===== src/rtl/cpu_ctrl_pkg.sv =====
// Shared parameters for the cpu_ctrl slice: datapath widths, instruction
// field offsets, the halt opcode and the controller state encoding.
package cpu_ctrl_pkg;

    localparam int DATA_WIDTH   = 8;
    localparam int BUS_WIDTH    = 8;
    localparam int OPCODE_WIDTH = 6;
    localparam int INSTR_WIDTH  = 32;

    // Instruction layout: [31:26] opcode, [25:24] reserved,
    // [23:16] dst, [15:8] src1, [7:0] src2
    localparam int OPC_LSB  = 26;
    localparam int RSV_LSB  = 24;
    localparam int DST_LSB  = 16;
    localparam int SRC1_LSB = 8;
    localparam int SRC2_LSB = 0;

    localparam logic [OPCODE_WIDTH-1:0] OPC_HALT = '1;

    typedef enum logic [2:0] {
        SIDLE  = 3'd0,
        SFETCH = 3'd1,
        SREAD  = 3'd2,
        SCALC  = 3'd3,
        SWRITE = 3'd4,
        SHALT  = 3'd5
    } state_t;

endpackage


===== src/rtl/cpu_ctrl_if.sv =====
// Bus bundle between the cpu_ctrl sequencer and its environment
// (instruction memory, register file, ALU, status).
//   master : cpu_ctrl side (drives fetch request, rf/alu controls, status)
//   slave  : environment side (drives run, fetch data/ack, rf read data,
//            alu result/status)
interface cpu_ctrl_if
    import cpu_ctrl_pkg::*;
#(
    parameter int DATA_WIDTH   = cpu_ctrl_pkg::DATA_WIDTH,
    parameter int BUS_WIDTH    = cpu_ctrl_pkg::BUS_WIDTH,
    parameter int OPCODE_WIDTH = cpu_ctrl_pkg::OPCODE_WIDTH,
    parameter int INSTR_WIDTH  = cpu_ctrl_pkg::INSTR_WIDTH
);
    logic                    run;
    logic                    imem_req;
    logic [BUS_WIDTH-1:0]    imem_addr;
    logic [INSTR_WIDTH-1:0]  imem_rdata;
    logic                    imem_ack;
    logic [BUS_WIDTH-1:0]    rf_raddr1;
    logic [BUS_WIDTH-1:0]    rf_raddr2;
    logic [DATA_WIDTH-1:0]   rf_rdata1;
    logic [DATA_WIDTH-1:0]   rf_rdata2;
    logic                    alu_en;
    logic [OPCODE_WIDTH-1:0] alu_opcode;
    logic [DATA_WIDTH-1:0]   alu_value1;
    logic [DATA_WIDTH-1:0]   alu_value2;
    logic [BUS_WIDTH-1:0]    alu_addr1;
    logic [BUS_WIDTH-1:0]    alu_addr2;
    logic [DATA_WIDTH-1:0]   alu_result;
    logic                    alu_calc_done;
    logic                    alu_err;
    logic                    alu_finish;
    logic                    rf_we;
    logic [BUS_WIDTH-1:0]    rf_waddr;
    logic [DATA_WIDTH-1:0]   rf_wdata;
    logic                    halted;
    logic                    fault;
    logic [2:0]              state;
    logic [15:0]             retired;

    modport master (
        input  run, imem_rdata, imem_ack, rf_rdata1, rf_rdata2,
               alu_result, alu_calc_done, alu_err, alu_finish,
        output imem_req, imem_addr, rf_raddr1, rf_raddr2, alu_en, alu_opcode,
               alu_value1, alu_value2, alu_addr1, alu_addr2, rf_we, rf_waddr,
               rf_wdata, halted, fault, state, retired
    );

    modport slave (
        output run, imem_rdata, imem_ack, rf_rdata1, rf_rdata2,
               alu_result, alu_calc_done, alu_err, alu_finish,
        input  imem_req, imem_addr, rf_raddr1, rf_raddr2, alu_en, alu_opcode,
               alu_value1, alu_value2, alu_addr1, alu_addr2, rf_we, rf_waddr,
               rf_wdata, halted, fault, state, retired
    );

endinterface


===== src/rtl/cpu_ctrl.sv =====
// cpu_ctrl: instruction sequencer for an external ALU and register file.
// Fetches one instruction per pass, reads its operands, runs the ALU and
// writes the result back; stops on the halt opcode or an ALU error.
// Ports:
//   clk  : rising-edge clock
//   rst  : asynchronous reset, active high
//   bus  : cpu_ctrl_if.master (fetch, rf read/write, alu control, status)
//
// state  | meaning
// -------+---------------------------------------------------
// SIDLE  | wait for run
// SFETCH | imem_req high at pc until imem_ack; latch IR, pc+1
// SREAD  | latch rf read data as ALU operands; halt opcode check
// SCALC  | alu_en high until calc_done (or alu_err -> fault)
// SWRITE | one-cycle rf write of alu_result, bump retired
// SHALT  | terminal until reset
module cpu_ctrl
    import cpu_ctrl_pkg::*;
#(
    parameter int DATA_WIDTH   = cpu_ctrl_pkg::DATA_WIDTH,
    parameter int BUS_WIDTH    = cpu_ctrl_pkg::BUS_WIDTH,
    parameter int OPCODE_WIDTH = cpu_ctrl_pkg::OPCODE_WIDTH,
    parameter int INSTR_WIDTH  = cpu_ctrl_pkg::INSTR_WIDTH
) (
    input  logic        clk,
    input  logic        rst,
    cpu_ctrl_if.master  bus
);

    state_t                  r_state;
    state_t                  w_next;
    logic [BUS_WIDTH-1:0]    r_pc;
    logic [INSTR_WIDTH-1:0]  r_ir;
    logic [DATA_WIDTH-1:0]   r_val1;
    logic [DATA_WIDTH-1:0]   r_val2;
    logic [15:0]             r_retired;
    logic                    r_fault;
    logic [OPCODE_WIDTH-1:0] w_opcode;
    logic                    w_unused;

    assign w_opcode = r_ir[OPC_LSB +: OPCODE_WIDTH];

    always_comb begin
        w_next = r_state;
        case (r_state)
            SIDLE:   if (bus.run) w_next = SFETCH;
            SFETCH:  if (bus.imem_ack) w_next = SREAD;
            SREAD:   w_next = (w_opcode == OPC_HALT) ? SHALT : SCALC;
            SCALC: begin
                // error takes priority over a simultaneous calc_done
                if (bus.alu_err)            w_next = SHALT;
                else if (bus.alu_calc_done) w_next = SWRITE;
            end
            SWRITE:  w_next = SFETCH;
            SHALT:   w_next = SHALT;
            default: w_next = SHALT;
        endcase
    end

    always_ff @(posedge clk or posedge rst) begin
        if (rst) begin
            r_state   <= SIDLE;
            r_pc      <= '0;
            r_ir      <= '0;
            r_val1    <= '0;
            r_val2    <= '0;
            r_retired <= '0;
            r_fault   <= 1'b0;
        end else begin
            r_state <= w_next;
            if (r_state == SFETCH && bus.imem_ack) begin
                r_ir <= bus.imem_rdata;
                r_pc <= r_pc + BUS_WIDTH'(1);
            end
            if (r_state == SREAD) begin
                r_val1 <= bus.rf_rdata1;
                r_val2 <= bus.rf_rdata2;
            end
            if (r_state == SCALC && bus.alu_err) begin
                r_fault <= 1'b1;
            end
            if (r_state == SWRITE && r_retired != 16'hFFFF) begin
                r_retired <= r_retired + 16'd1;
            end
        end
    end

    assign bus.imem_req   = (r_state == SFETCH);
    assign bus.imem_addr  = r_pc;
    assign bus.rf_raddr1  = r_ir[SRC1_LSB +: BUS_WIDTH];
    assign bus.rf_raddr2  = r_ir[SRC2_LSB +: BUS_WIDTH];
    assign bus.alu_en     = (r_state == SCALC);
    assign bus.alu_opcode = w_opcode;
    assign bus.alu_value1 = r_val1;
    assign bus.alu_value2 = r_val2;
    assign bus.alu_addr1  = r_ir[SRC1_LSB +: BUS_WIDTH];
    assign bus.alu_addr2  = r_ir[SRC2_LSB +: BUS_WIDTH];
    assign bus.rf_we      = (r_state == SWRITE);
    assign bus.rf_waddr   = r_ir[DST_LSB +: BUS_WIDTH];
    // write data gated so the bus reads zero whenever no write is strobed
    assign bus.rf_wdata   = (r_state == SWRITE) ? bus.alu_result : '0;
    assign bus.halted     = (r_state == SHALT);
    assign bus.fault      = r_fault;
    assign bus.state      = r_state;
    assign bus.retired    = r_retired;

    // alu_finish and the reserved IR bits carry no meaning for sequencing
    assign w_unused = ^{bus.alu_finish, r_ir[RSV_LSB +: 2]};

endmodule


===== src/flat_wrapper.sv =====
// flat-port wrapper written by rule: the top's interface ports become plain ports
module cpu_ctrl_flat import cpu_ctrl_pkg::*;
#(
    parameter int DATA_WIDTH   = cpu_ctrl_pkg::DATA_WIDTH,
    parameter int BUS_WIDTH    = cpu_ctrl_pkg::BUS_WIDTH,
    parameter int OPCODE_WIDTH = cpu_ctrl_pkg::OPCODE_WIDTH,
    parameter int INSTR_WIDTH  = cpu_ctrl_pkg::INSTR_WIDTH
)
  (clk, rst, bus_run, bus_imem_rdata, bus_imem_ack, bus_rf_rdata1, bus_rf_rdata2, bus_alu_result, bus_alu_calc_done, bus_alu_err, bus_alu_finish, bus_imem_req, bus_imem_addr, bus_rf_raddr1, bus_rf_raddr2, bus_alu_en, bus_alu_opcode, bus_alu_value1, bus_alu_value2, bus_alu_addr1, bus_alu_addr2, bus_rf_we, bus_rf_waddr, bus_rf_wdata, bus_halted, bus_fault, bus_state, bus_retired);
  cpu_ctrl_if #(.DATA_WIDTH(DATA_WIDTH), .BUS_WIDTH(BUS_WIDTH), .OPCODE_WIDTH(OPCODE_WIDTH), .INSTR_WIDTH(INSTR_WIDTH)) bus_i ();
  input  logic clk;
  input  logic rst;
  input wire logic [$bits(bus_i.run)-1:0] bus_run;
  input wire logic [$bits(bus_i.imem_rdata)-1:0] bus_imem_rdata;
  input wire logic [$bits(bus_i.imem_ack)-1:0] bus_imem_ack;
  input wire logic [$bits(bus_i.rf_rdata1)-1:0] bus_rf_rdata1;
  input wire logic [$bits(bus_i.rf_rdata2)-1:0] bus_rf_rdata2;
  input wire logic [$bits(bus_i.alu_result)-1:0] bus_alu_result;
  input wire logic [$bits(bus_i.alu_calc_done)-1:0] bus_alu_calc_done;
  input wire logic [$bits(bus_i.alu_err)-1:0] bus_alu_err;
  input wire logic [$bits(bus_i.alu_finish)-1:0] bus_alu_finish;
  output wire logic [$bits(bus_i.imem_req)-1:0] bus_imem_req;
  output wire logic [$bits(bus_i.imem_addr)-1:0] bus_imem_addr;
  output wire logic [$bits(bus_i.rf_raddr1)-1:0] bus_rf_raddr1;
  output wire logic [$bits(bus_i.rf_raddr2)-1:0] bus_rf_raddr2;
  output wire logic [$bits(bus_i.alu_en)-1:0] bus_alu_en;
  output wire logic [$bits(bus_i.alu_opcode)-1:0] bus_alu_opcode;
  output wire logic [$bits(bus_i.alu_value1)-1:0] bus_alu_value1;
  output wire logic [$bits(bus_i.alu_value2)-1:0] bus_alu_value2;
  output wire logic [$bits(bus_i.alu_addr1)-1:0] bus_alu_addr1;
  output wire logic [$bits(bus_i.alu_addr2)-1:0] bus_alu_addr2;
  output wire logic [$bits(bus_i.rf_we)-1:0] bus_rf_we;
  output wire logic [$bits(bus_i.rf_waddr)-1:0] bus_rf_waddr;
  output wire logic [$bits(bus_i.rf_wdata)-1:0] bus_rf_wdata;
  output wire logic [$bits(bus_i.halted)-1:0] bus_halted;
  output wire logic [$bits(bus_i.fault)-1:0] bus_fault;
  output wire logic [$bits(bus_i.state)-1:0] bus_state;
  output wire logic [$bits(bus_i.retired)-1:0] bus_retired;
  assign bus_i.run = bus_run;
  assign bus_i.imem_rdata = bus_imem_rdata;
  assign bus_i.imem_ack = bus_imem_ack;
  assign bus_i.rf_rdata1 = bus_rf_rdata1;
  assign bus_i.rf_rdata2 = bus_rf_rdata2;
  assign bus_i.alu_result = bus_alu_result;
  assign bus_i.alu_calc_done = bus_alu_calc_done;
  assign bus_i.alu_err = bus_alu_err;
  assign bus_i.alu_finish = bus_alu_finish;
  assign bus_imem_req = bus_i.imem_req;
  assign bus_imem_addr = bus_i.imem_addr;
  assign bus_rf_raddr1 = bus_i.rf_raddr1;
  assign bus_rf_raddr2 = bus_i.rf_raddr2;
  assign bus_alu_en = bus_i.alu_en;
  assign bus_alu_opcode = bus_i.alu_opcode;
  assign bus_alu_value1 = bus_i.alu_value1;
  assign bus_alu_value2 = bus_i.alu_value2;
  assign bus_alu_addr1 = bus_i.alu_addr1;
  assign bus_alu_addr2 = bus_i.alu_addr2;
  assign bus_rf_we = bus_i.rf_we;
  assign bus_rf_waddr = bus_i.rf_waddr;
  assign bus_rf_wdata = bus_i.rf_wdata;
  assign bus_halted = bus_i.halted;
  assign bus_fault = bus_i.fault;
  assign bus_state = bus_i.state;
  assign bus_retired = bus_i.retired;
  cpu_ctrl #(.DATA_WIDTH(DATA_WIDTH), .BUS_WIDTH(BUS_WIDTH), .OPCODE_WIDTH(OPCODE_WIDTH), .INSTR_WIDTH(INSTR_WIDTH)) u_core (.clk(clk), .rst(rst), .bus(bus_i));
endmodule

===== config.mk =====
export PLATFORM = asap7
export DESIGN_NAME = cpu_ctrl_flat
export DESIGN_NICKNAME = d
export VERILOG_FILES = /design/src/rtl/cpu_ctrl_pkg.sv /design/src/rtl/cpu_ctrl_if.sv /design/src/rtl/cpu_ctrl.sv /design/src/flat_wrapper.sv
export SDC_FILE = /design/constraint.sdc
export NUM_CORES = 1
export LEC_CHECK = 0
export ABC_CLOCK_PERIOD_IN_PS = 390
export CAP_MARGIN = 25
export CORE_ASPECT_RATIO = 0.75
export CORE_MARGIN = 1.2
export CORE_UTILIZATION = 60
export CORNER = TC
export DETAILED_ROUTE_END_ITERATION = 8
export DONT_BUFFER_PORTS = 1
export GPL_TIMING_DRIVEN = 0
export PLACE_DENSITY = 0.78
export SLEW_MARGIN = 20
export SYNTH_ARGS = -nofsm -noshare
export SYNTH_HDL_FRONTEND = slang
export SYNTH_SLANG_ARGS = --single-unit

===== constraint.sdc =====
# times in ps, capacitances in fF
create_clock -name clk -period 390 [get_ports clk]
set_input_delay 58.5 -clock clk [delete_from_list [all_inputs] [get_ports clk]]
set_output_delay 58.5 -clock clk [all_outputs]
set_load 0.5 [all_outputs]

# == After elaboration in Yosys (flattened, before gate mapping) ==
# Index checks and enable logic that the tools add are counted.
# W data, S select, Z words.
# totals
reg_bits,76
inputBits,63
output_inout_bits,102
wordCells,31
# op_classes
n_addsub,2
eq_ne,10
mux,7
n_reduce_logical,5
# ops
operator,n
$add A16 B1 Y16 const B,1
$ne A16 B16 Y1 const B,1
$mux W3,5
$pmux W3 S5,1
$add A8 B1 Y8 const B,1
$mux W8,1
$eq A3 B2 Y1 const B,2
$eq A3 B3 Y1 const B,2
$eq A6 B6 Y1 const B,1
$ne A2 B2 Y1 const B,2
$eq A3 B1 Y1 const B,1
$logic_and A1 B1 Y1,3
$logic_not A3 Y1,1
$ne A3 B3 Y1 const B,1
$reduce_and A3 Y1,1

# == Depth between registers and ports, before layout ==
# Gate-level depths: netlist (run 1).
# depth
depth_word,3
ltp_mapped,7
ltp_nobuf,5

# == Worst setup path after synthesis (run 1) ==
# No wires, ideal clock.
# synth_path
path_type,register to output
from,reg u_core.r_state[0] (netlist: u_core.bus.state[0])
to,out bus_rf_wdata[0]
t_arrival_ps,201.5
required_ps,331.5
slack_ps,130.0
path_stages_with_launch,6
n_path_buf,1
cell_sequence,DFFASRHQNx1 NAND2x1 OR2x2 INVx2 BUFx2 AND2x2
# synth_between
elab_chain_cells,2
# synth_rtl
item,line,text
start: declaration,cpu_ctrl.sv:30,state_t r_state;
start signal: assignment,cpu_ctrl.sv:70,r_state <= w_next;
$eq A3 B3 Y1,n/a,
net bus_rf_we,flat_wrapper.sv:32,output wire logic [$bits(bus_i.rf_we)-1:0] bus_rf_we;
$mux W8,cpu_ctrl.sv:101,assign bus.rf_wdata = (r_state == SWRITE) ? bus.alu_result : '0;
end: declaration,flat_wrapper.sv:34,output wire logic [$bits(bus_i.rf_wdata)-1:0] bus_rf_wdata;
# The timed path passes the listed nets, and every way through them passes these cells.

# == Worst setup path in the final report (run 1) ==
# layout_path
from,reg u_core.r_state[0] (netlist: u_core.bus.state[0])
to,out bus_rf_wdata[5]
# The elaborated chain is that of the path after synthesis.

==> results of run 1 <==
power by group through the flow:
stage | Clock [W] | Combinational, W | Sequential (W)
floorplan | 0 | 0.000348 | 0.000431
global placement | 0 | 0.000384 | 0.000439
detailed placement | 0 | 0.000390 | 0.000440
CTS | 0.000159 | 0.000395 | 0.000434
global route | 0.000165 | 0.000424 | 0.000441
finish | 0.000157 | 0.000397 | 0.000435
metrics by stage:
step                utilization, %  cell area [µm²]  std cells  worst slack [ps]  power [W]
global placement              68.5             57.6        493              90.2   0.000822
floorplan                        -             55.9        435               130   0.000778
global route                  75.3             63.4        558              29.6    0.00103
CTS                           72.9             61.3        530              44.3   0.000988
detailed placement            68.9             58.0        494               114   0.000831
finish                        75.3             63.4        558              44.7   0.000990
logic make-up after synthesis:
kind of cell / count (synthesis) / share of synthesized area [%]
buffers and inverters: 107 / 11.6
AND/OR/NAND/NOR: 103 / 17.8
flip-flops: 74 / 53.2
AO/OA/AOI/OAI: 57 / 11.2
XOR/XNOR: 20 / 6.17
other: 1 / 0.0829
registers in the layout (all words and copies together) (netlist names):
signal / count
u_core.r_ir: 30
u_core.bus.retired: 16
u_core.bus.alu_value1: 8
u_core.bus.alu_value2: 8
u_core.bus.imem_addr: 8
u_core.bus.state: 3
u_core.bus.fault: 1
path summary, 6_finish.rpt:
path / slack [ps] / start / endpoint
hold reg to reg: 59 / u_core.bus.retired[15]$_DFFE_PP0P_ / u_core.bus.retired[15]$_DFFE_PP0P_
setup / recovery: 45 / u_core.bus.state[0]$_DFFE_PP0P_ / bus_rf_wdata[5]
max in group asynchronous: 278 / rst / u_core.bus.imem_addr[0]$_DFFE_PP0P_
setup reg to reg: 115 / u_core.bus.retired[8]$_DFFE_PP0P_ / u_core.bus.retired[3]$_DFFE_PP0P_
min in group asynchronous: 17 / rst / u_core.r_ir[15]$_DFFE_PP0P_
hold / removal: 13 / bus_imem_ack / u_core.bus.state[1]$_DFFE_PP0P_
critical path: stages, from the launching register on:
cell and delay [ps]:
DFFASRHQNx1 81, NAND2x1 27, OR2x2 35, INVx2 20, BUFx2 35, AND2x2 26
layout make-up:
class / instances / area, µm²
clock inverters: 3 / 0.233
repair buffers: 49 / 3.82
inverters: 78 / 3.53
tie cells: 74 / 3.24
clock buffers: 13 / 1.65
fillers: 420 / 20.8
plain buffers: 29 / 2.60
flip-flops and latches: 74 / 28.1
well taps: 58 / 1.69
multi-input cells: 180 / 18.5
cell usage after synthesis, drive strengths merged:
master	count	share of area (%)
INV	78	6.6
DFFASRHQN	74	53
NAND2	48	8.0
OA21	46	8.9
BUF	29	4.9
XNOR2	20	6.2
OR4	14	2.7
AND2	11	1.8
OR3	9	1.5
AND3	7	1.2
AO21	4	0.66
NOR2	4	0.66
OAI21	4	0.88
AND4	3	0.58
OR2	3	0.50
OR5	3	0.66
AO221	2	0.55
AND5	1	0.22
AOI21	1	0.22
TIEHI	1	0.083
metal layers:
layer / part of all wire (%) / vias up
M1: - / 1294
M2: 35 / 1896
M3: 43 / 324
M4: 14 / 90
M5: 7.7 / 0
M6: 0 / 0
M7: 0 / -
==> flow_metrics.tcl, run 1 <==
set metrics [dict create \
    start_kind "flip-flop" \
    numCtsBuffers 9 \
    fp.dieH_um 10.5 \
    grt_pass1_wl_mm 1.67 \
    rsz0062_at_grt "false" \
    cts.sinks 74 \
    final-setup-viol-count 0 \
    p_sw_share_pct 34.2 \
    clock.fmax_ghz 2.90 \
    p_switching_w 0.000339 \
    pwr_density_cell_mw_per_mm2 15600 \
    clockPowerShare_pct 15.9 \
    start_util_pct 62.7 \
    port_buffers 0 \
    slew-limit-headroom_pct 62.4 \
    wl_m2_um 376 \
    die_w_um 13.2 \
    drt_iter0_markers 61 \
    drt-total-wl_mm 1.08 \
    synth_area_um2 52.7 \
    use_m2_pct 21.1 \
    vdd_drop_max_mv 7.13 \
    cts_tree "done" \
    num_io_pins 165 \
    arrival_ps 287 \
    grtUsagem4_pct 5.15 \
    finalHoldViolations 0 \
    cts_root_buffer "BUFx4" \
    ys_warn_count 1 \
    min_path_type "input pin to flip-flop" \
    layout.nets 558 \
    drive_above_1_share_pct 35.2 \
    hold_buffers 20 \
    cts_resized 0 \
    routed_via_density 6.46 \
    htree_levels 3 \
    dieArea_um2 139 \
    status "finished, final reports clean" \
    dr.pass1.iters 4 \
    postCtsSetupBuffers 0 \
    dp_hpwl_um 826 \
    insertedDiodeCount 0 \
    combPwrFrac_pct 40.2 \
    period_minus_slack_ps 345 \
    drtAntennaViolNets 0 \
    drv_slew 0 \
    syn_inst 362 \
    power_frac_seq_pct 43.9 \
    grt_max_degree 39 \
    synth-seq-area-share_pct 53.2 \
    clkLatencyLatePin_ps 62 \
    core_um2 84.1 \
    place_congestion 0.576 \
    wl_per_cell_um 1.94 \
    most-common-layout-cells "DFFASRHQNx1 (74), TIEHIx1 (74), INVx1 (73)" \
    yosysUniqueCellTypes 25 \
    worst_pin_slew_ps 120 \
    holdPathStages 2 \
    busiest_layer "M2" \
    placementRows 29 \
    grt_pass1_vias 3246 \
    syn_area_per_cell_um2 0.146 \
    clockBufferDepth 2 \
    cp-end-kind "output port" \
    worst_hold_slack_ps 13.1 \
    track_usage_pct 9.30 \
    grt_use_m3_pct 16.5 \
    grt_overflow 0 \
    fin_setup_tns_ps 0 \
    r2r_cells 4 \
    max-cap-violations 0 \
    required_ps 332 \
    area_growth_pct 20.1 \
    dr_wl_m4_um 154 \
    num_vias 3604 \
    drc 0 \
    crit_fanout 10 \
    worst_clock_skew_ps 3.75 \
    fin_crit_sh_pct 88.5 \
    dr_wl_m3_um 468 \
    ys_ff_latch 74 \
    internal_power_w 0.000651 \
    critPathKind "flip-flop to output port" \
    clk_pin_slew_worst_paths_ps 22 \
    leakage_nw 42.1 \
]
Power figures use the tool's default switching activity.
==> run 2: changes to the inputs <==
--- a/config.mk
+++ b/config.mk
@@ -9,12 +9,12 @@
 export CAP_MARGIN = 25
 export CORE_ASPECT_RATIO = 0.75
 export CORE_MARGIN = 1.2
-export CORE_UTILIZATION = 60
+export CORE_UTILIZATION = 55
 export CORNER = TC
 export DETAILED_ROUTE_END_ITERATION = 8
 export DONT_BUFFER_PORTS = 1
 export GPL_TIMING_DRIVEN = 0
-export PLACE_DENSITY = 0.78
+export PLACE_DENSITY = 0.73
 export SLEW_MARGIN = 20
 export SYNTH_ARGS = -nofsm -noshare
 export SYNTH_HDL_FRONTEND = slang
==> run 2 against run 1 <==
  * Critical path depth stayed put
  * Global-route usage is 0.47 points lower
  * Highest routed layer unchanged
  * First-iteration DRC count is 84% higher
  * Hold slack better by 1.5 ps
  * Largest power group unchanged
  * Clock-buffer cell count is 1 lower
  * Sequential power hardly changed
  * Clock skew is 0.77 ps higher
  * Critical endpoint is now bus_rf_wdata[6]
  * Via count is 0.25% lower
  * Utilization is 5.3 points lower
==> flow_metrics.tcl, run 2 (synthesized netlist as in run 1, its figures left out) <==
set metrics [dict create \
    track_usage_pct 8.83 \
    cts_root_buffer "BUFx4" \
    worst_clock_skew_ps 4.52 \
    fill_cells 455 \
    cp-end-kind "output port" \
    multi_input_area_um2 18.5 \
    crit_path_top_delay_cell "DFFASRHQNx1" \
    vdd_drop_max_mv 7.84 \
    top_register "u_core.r_ir" \
    wl_m2_um 350 \
    die_w_um 13.7 \
    period_minus_slack_ps 349 \
    num_vias 3595 \
    insertedDiodeCount 0 \
    drt-total-wl_mm 1.08 \
    core_um2 91.0 \
    most-common-layout-cells "DFFASRHQNx1 (74), TIEHIx1 (74), INVx1 (73)" \
    dp_cells 497 \
    leakage_nw 42.4 \
    finish.utilization_pct 70.0 \
    rsz0062_at_grt "false" \
    critPathKind "flip-flop to output port" \
    htree_levels 3 \
    final-setup-viol-count 0 \
    power_frac_seq_pct 44.6 \
    max-cap-violations 0 \
    grt_pass1_vias 3446 \
    p_switching_w 0.000335 \
    drive_above_1_share_pct 35.6 \
    cp-endpoint "bus_rf_wdata[6]" \
    num_io_pins 165 \
    cts.sinks 74 \
    wl_per_cell_um 1.91 \
    dr.pass1.iters 4 \
    dp_hpwl_um 805 \
    status "finished, final reports clean" \
    clock.fmax_ghz 2.87 \
    grt_overflow 0 \
    cts_resized 0 \
    drv_slew 0 \
    rr_startpoint "u_core.bus.retired[8]$_DFFE_PP0P_" \
    crit_fanout 10 \
    reg2reg_slack_ps 117 \
    ff_latch_area_um2 28.1 \
    area_growth_pct 20.7 \
    grt_max_degree 35 \
    cts_tree "done" \
    dieArea_um2 149 \
    drtAntennaViolNets 0 \
    worst_hold_slack_ps 14.6 \
    crit_chain "NAND2x1 > OR2x2 > INVx2 > BUFx2 > AND2x2" \
    fp.dieH_um 10.9 \
    required_ps 332 \
    clockPowerShare_pct 14.5 \
    clk_pin_slew_worst_paths_ps 22 \
    grt_pass1_wl_mm 1.72 \
    port_buffers 0 \
    drt_iter0_markers 112 \
    fin_crit_sh_pct 89.4 \
    r2r-end "u_core.bus.retired[6]$_DFFE_PP0P_" \
    start_kind "flip-flop" \
    place_congestion 0.558 \
    routed_via_density 6.39 \
    placementRows 30 \
    dr_wl_m3_um 478 \
    fin_cells 563 \
    slowest_delay_ps 83 \
    clkLatencyLatePin_ps 63 \
    p_sw_share_pct 34.5 \
    clockBufferDepth 2 \
    internal_power_w 0.000636 \
    layout.nets 561 \
    min_path_type "input pin to flip-flop" \
    fin_setup_tns_ps 0 \
    finalPower_w 0.000971 \
    drc 0 \
    r2r_cells 4 \
    pwr_density_cell_mw_per_mm2 15300 \
    dr_wl_m4_um 161 \
    slew-limit-headroom_pct 81.0 \
    largest_register_ffs 30 \
    start_util_pct 58.0 \
    finalHoldViolations 0 \
    cp-startpoint "u_core.bus.state[0]$_DFFE_PP0P_" \
    arrival_ps 290 \
    combPwrFrac_pct 40.9 \
    worst_pin_slew_ps 60.7 \
    numCtsBuffers 9 \
]
==> run 2: cell type report <==
type / count / area share, %
tie cells: 74 / 5.09
repair buffers: 52 / 6.74
well taps: 60 / 2.75
clock inverters: 4 / 0.481
inverters: 78 / 5.54
plain buffers: 29 / 4.08
multi-input cells: 180 / 29.1
clock buffers: 12 / 2.11
flip-flops and latches: 74 / 44.1
==> run 2: worst min-delay path by stage <==
stage	startpoint	endpoint	slack, ps	depth (start not counted)
floorplan	u_core.bus.retired[15]$_DFFE_PP0P_	u_core.bus.retired[15]$_DFFE_PP0P_	57	1
global placement	u_core.bus.retired[15]$_DFFE_PP0P_	u_core.bus.retired[15]$_DFFE_PP0P_	60	1
detailed placement	rst	u_core.r_ir[17]$_DFFE_PP0P_	51	1
CTS	bus_imem_rdata[16]	u_core.r_ir[16]$_DFFE_PP0P_	0.009	1
global route	bus_imem_ack	u_core.bus.state[1]$_DFFE_PP0P_	11	2
finish	bus_imem_ack	u_core.bus.state[1]$_DFFE_PP0P_	15	2
==> run 2: worst max-delay path, delay by kind of cell (launching register included) <==
| kind | cells | cell delay [ps] |
|---|---|---|
| buffers and inverters | 2 | 55 |
| AND/OR/NAND/NOR | 3 | 89 |
| flip-flops | 1 | 83 |
==> run 2: metrics by stage <==
stage	worst slack, ps	area (µm²)
detailed placement	109	58.3
global placement	91.9	57.7
finish	41.4	63.6
CTS	40.8	62.8
global route	27.0	63.6
floorplan	130	55.9
==> run 2: power groups by stage <==
stage	combinational [W]	clock (W)	sequential (W)
3_5_place_dp	0.000391	0	0.000439
5_1_grt	0.000425	0.000150	0.000441
4_1_cts	0.000399	0.000144	0.000433
3_3_place_gp	0.000384	0	0.000439
6_report	0.000397	0.000141	0.000433
2_1_floorplan	0.000348	0	0.000431
==> run 2: repair_timing <==
action | 4_1_cts | 5_1_grt
setup buffers | 0 | 0
endpoints found under the hold margin | 45 | 12
hold buffers | 38 | 12
==> run 2: layer usage <==
layer	vias to the layer above	share of wire [%]	GRT usage, %
M5	0	7.8	4.31
M6	0	0	0
M3	325	44	16.2
M4	91	15	5.05
M2	1881	33	18.3
M7	-	0	0
M1	1298	-	-
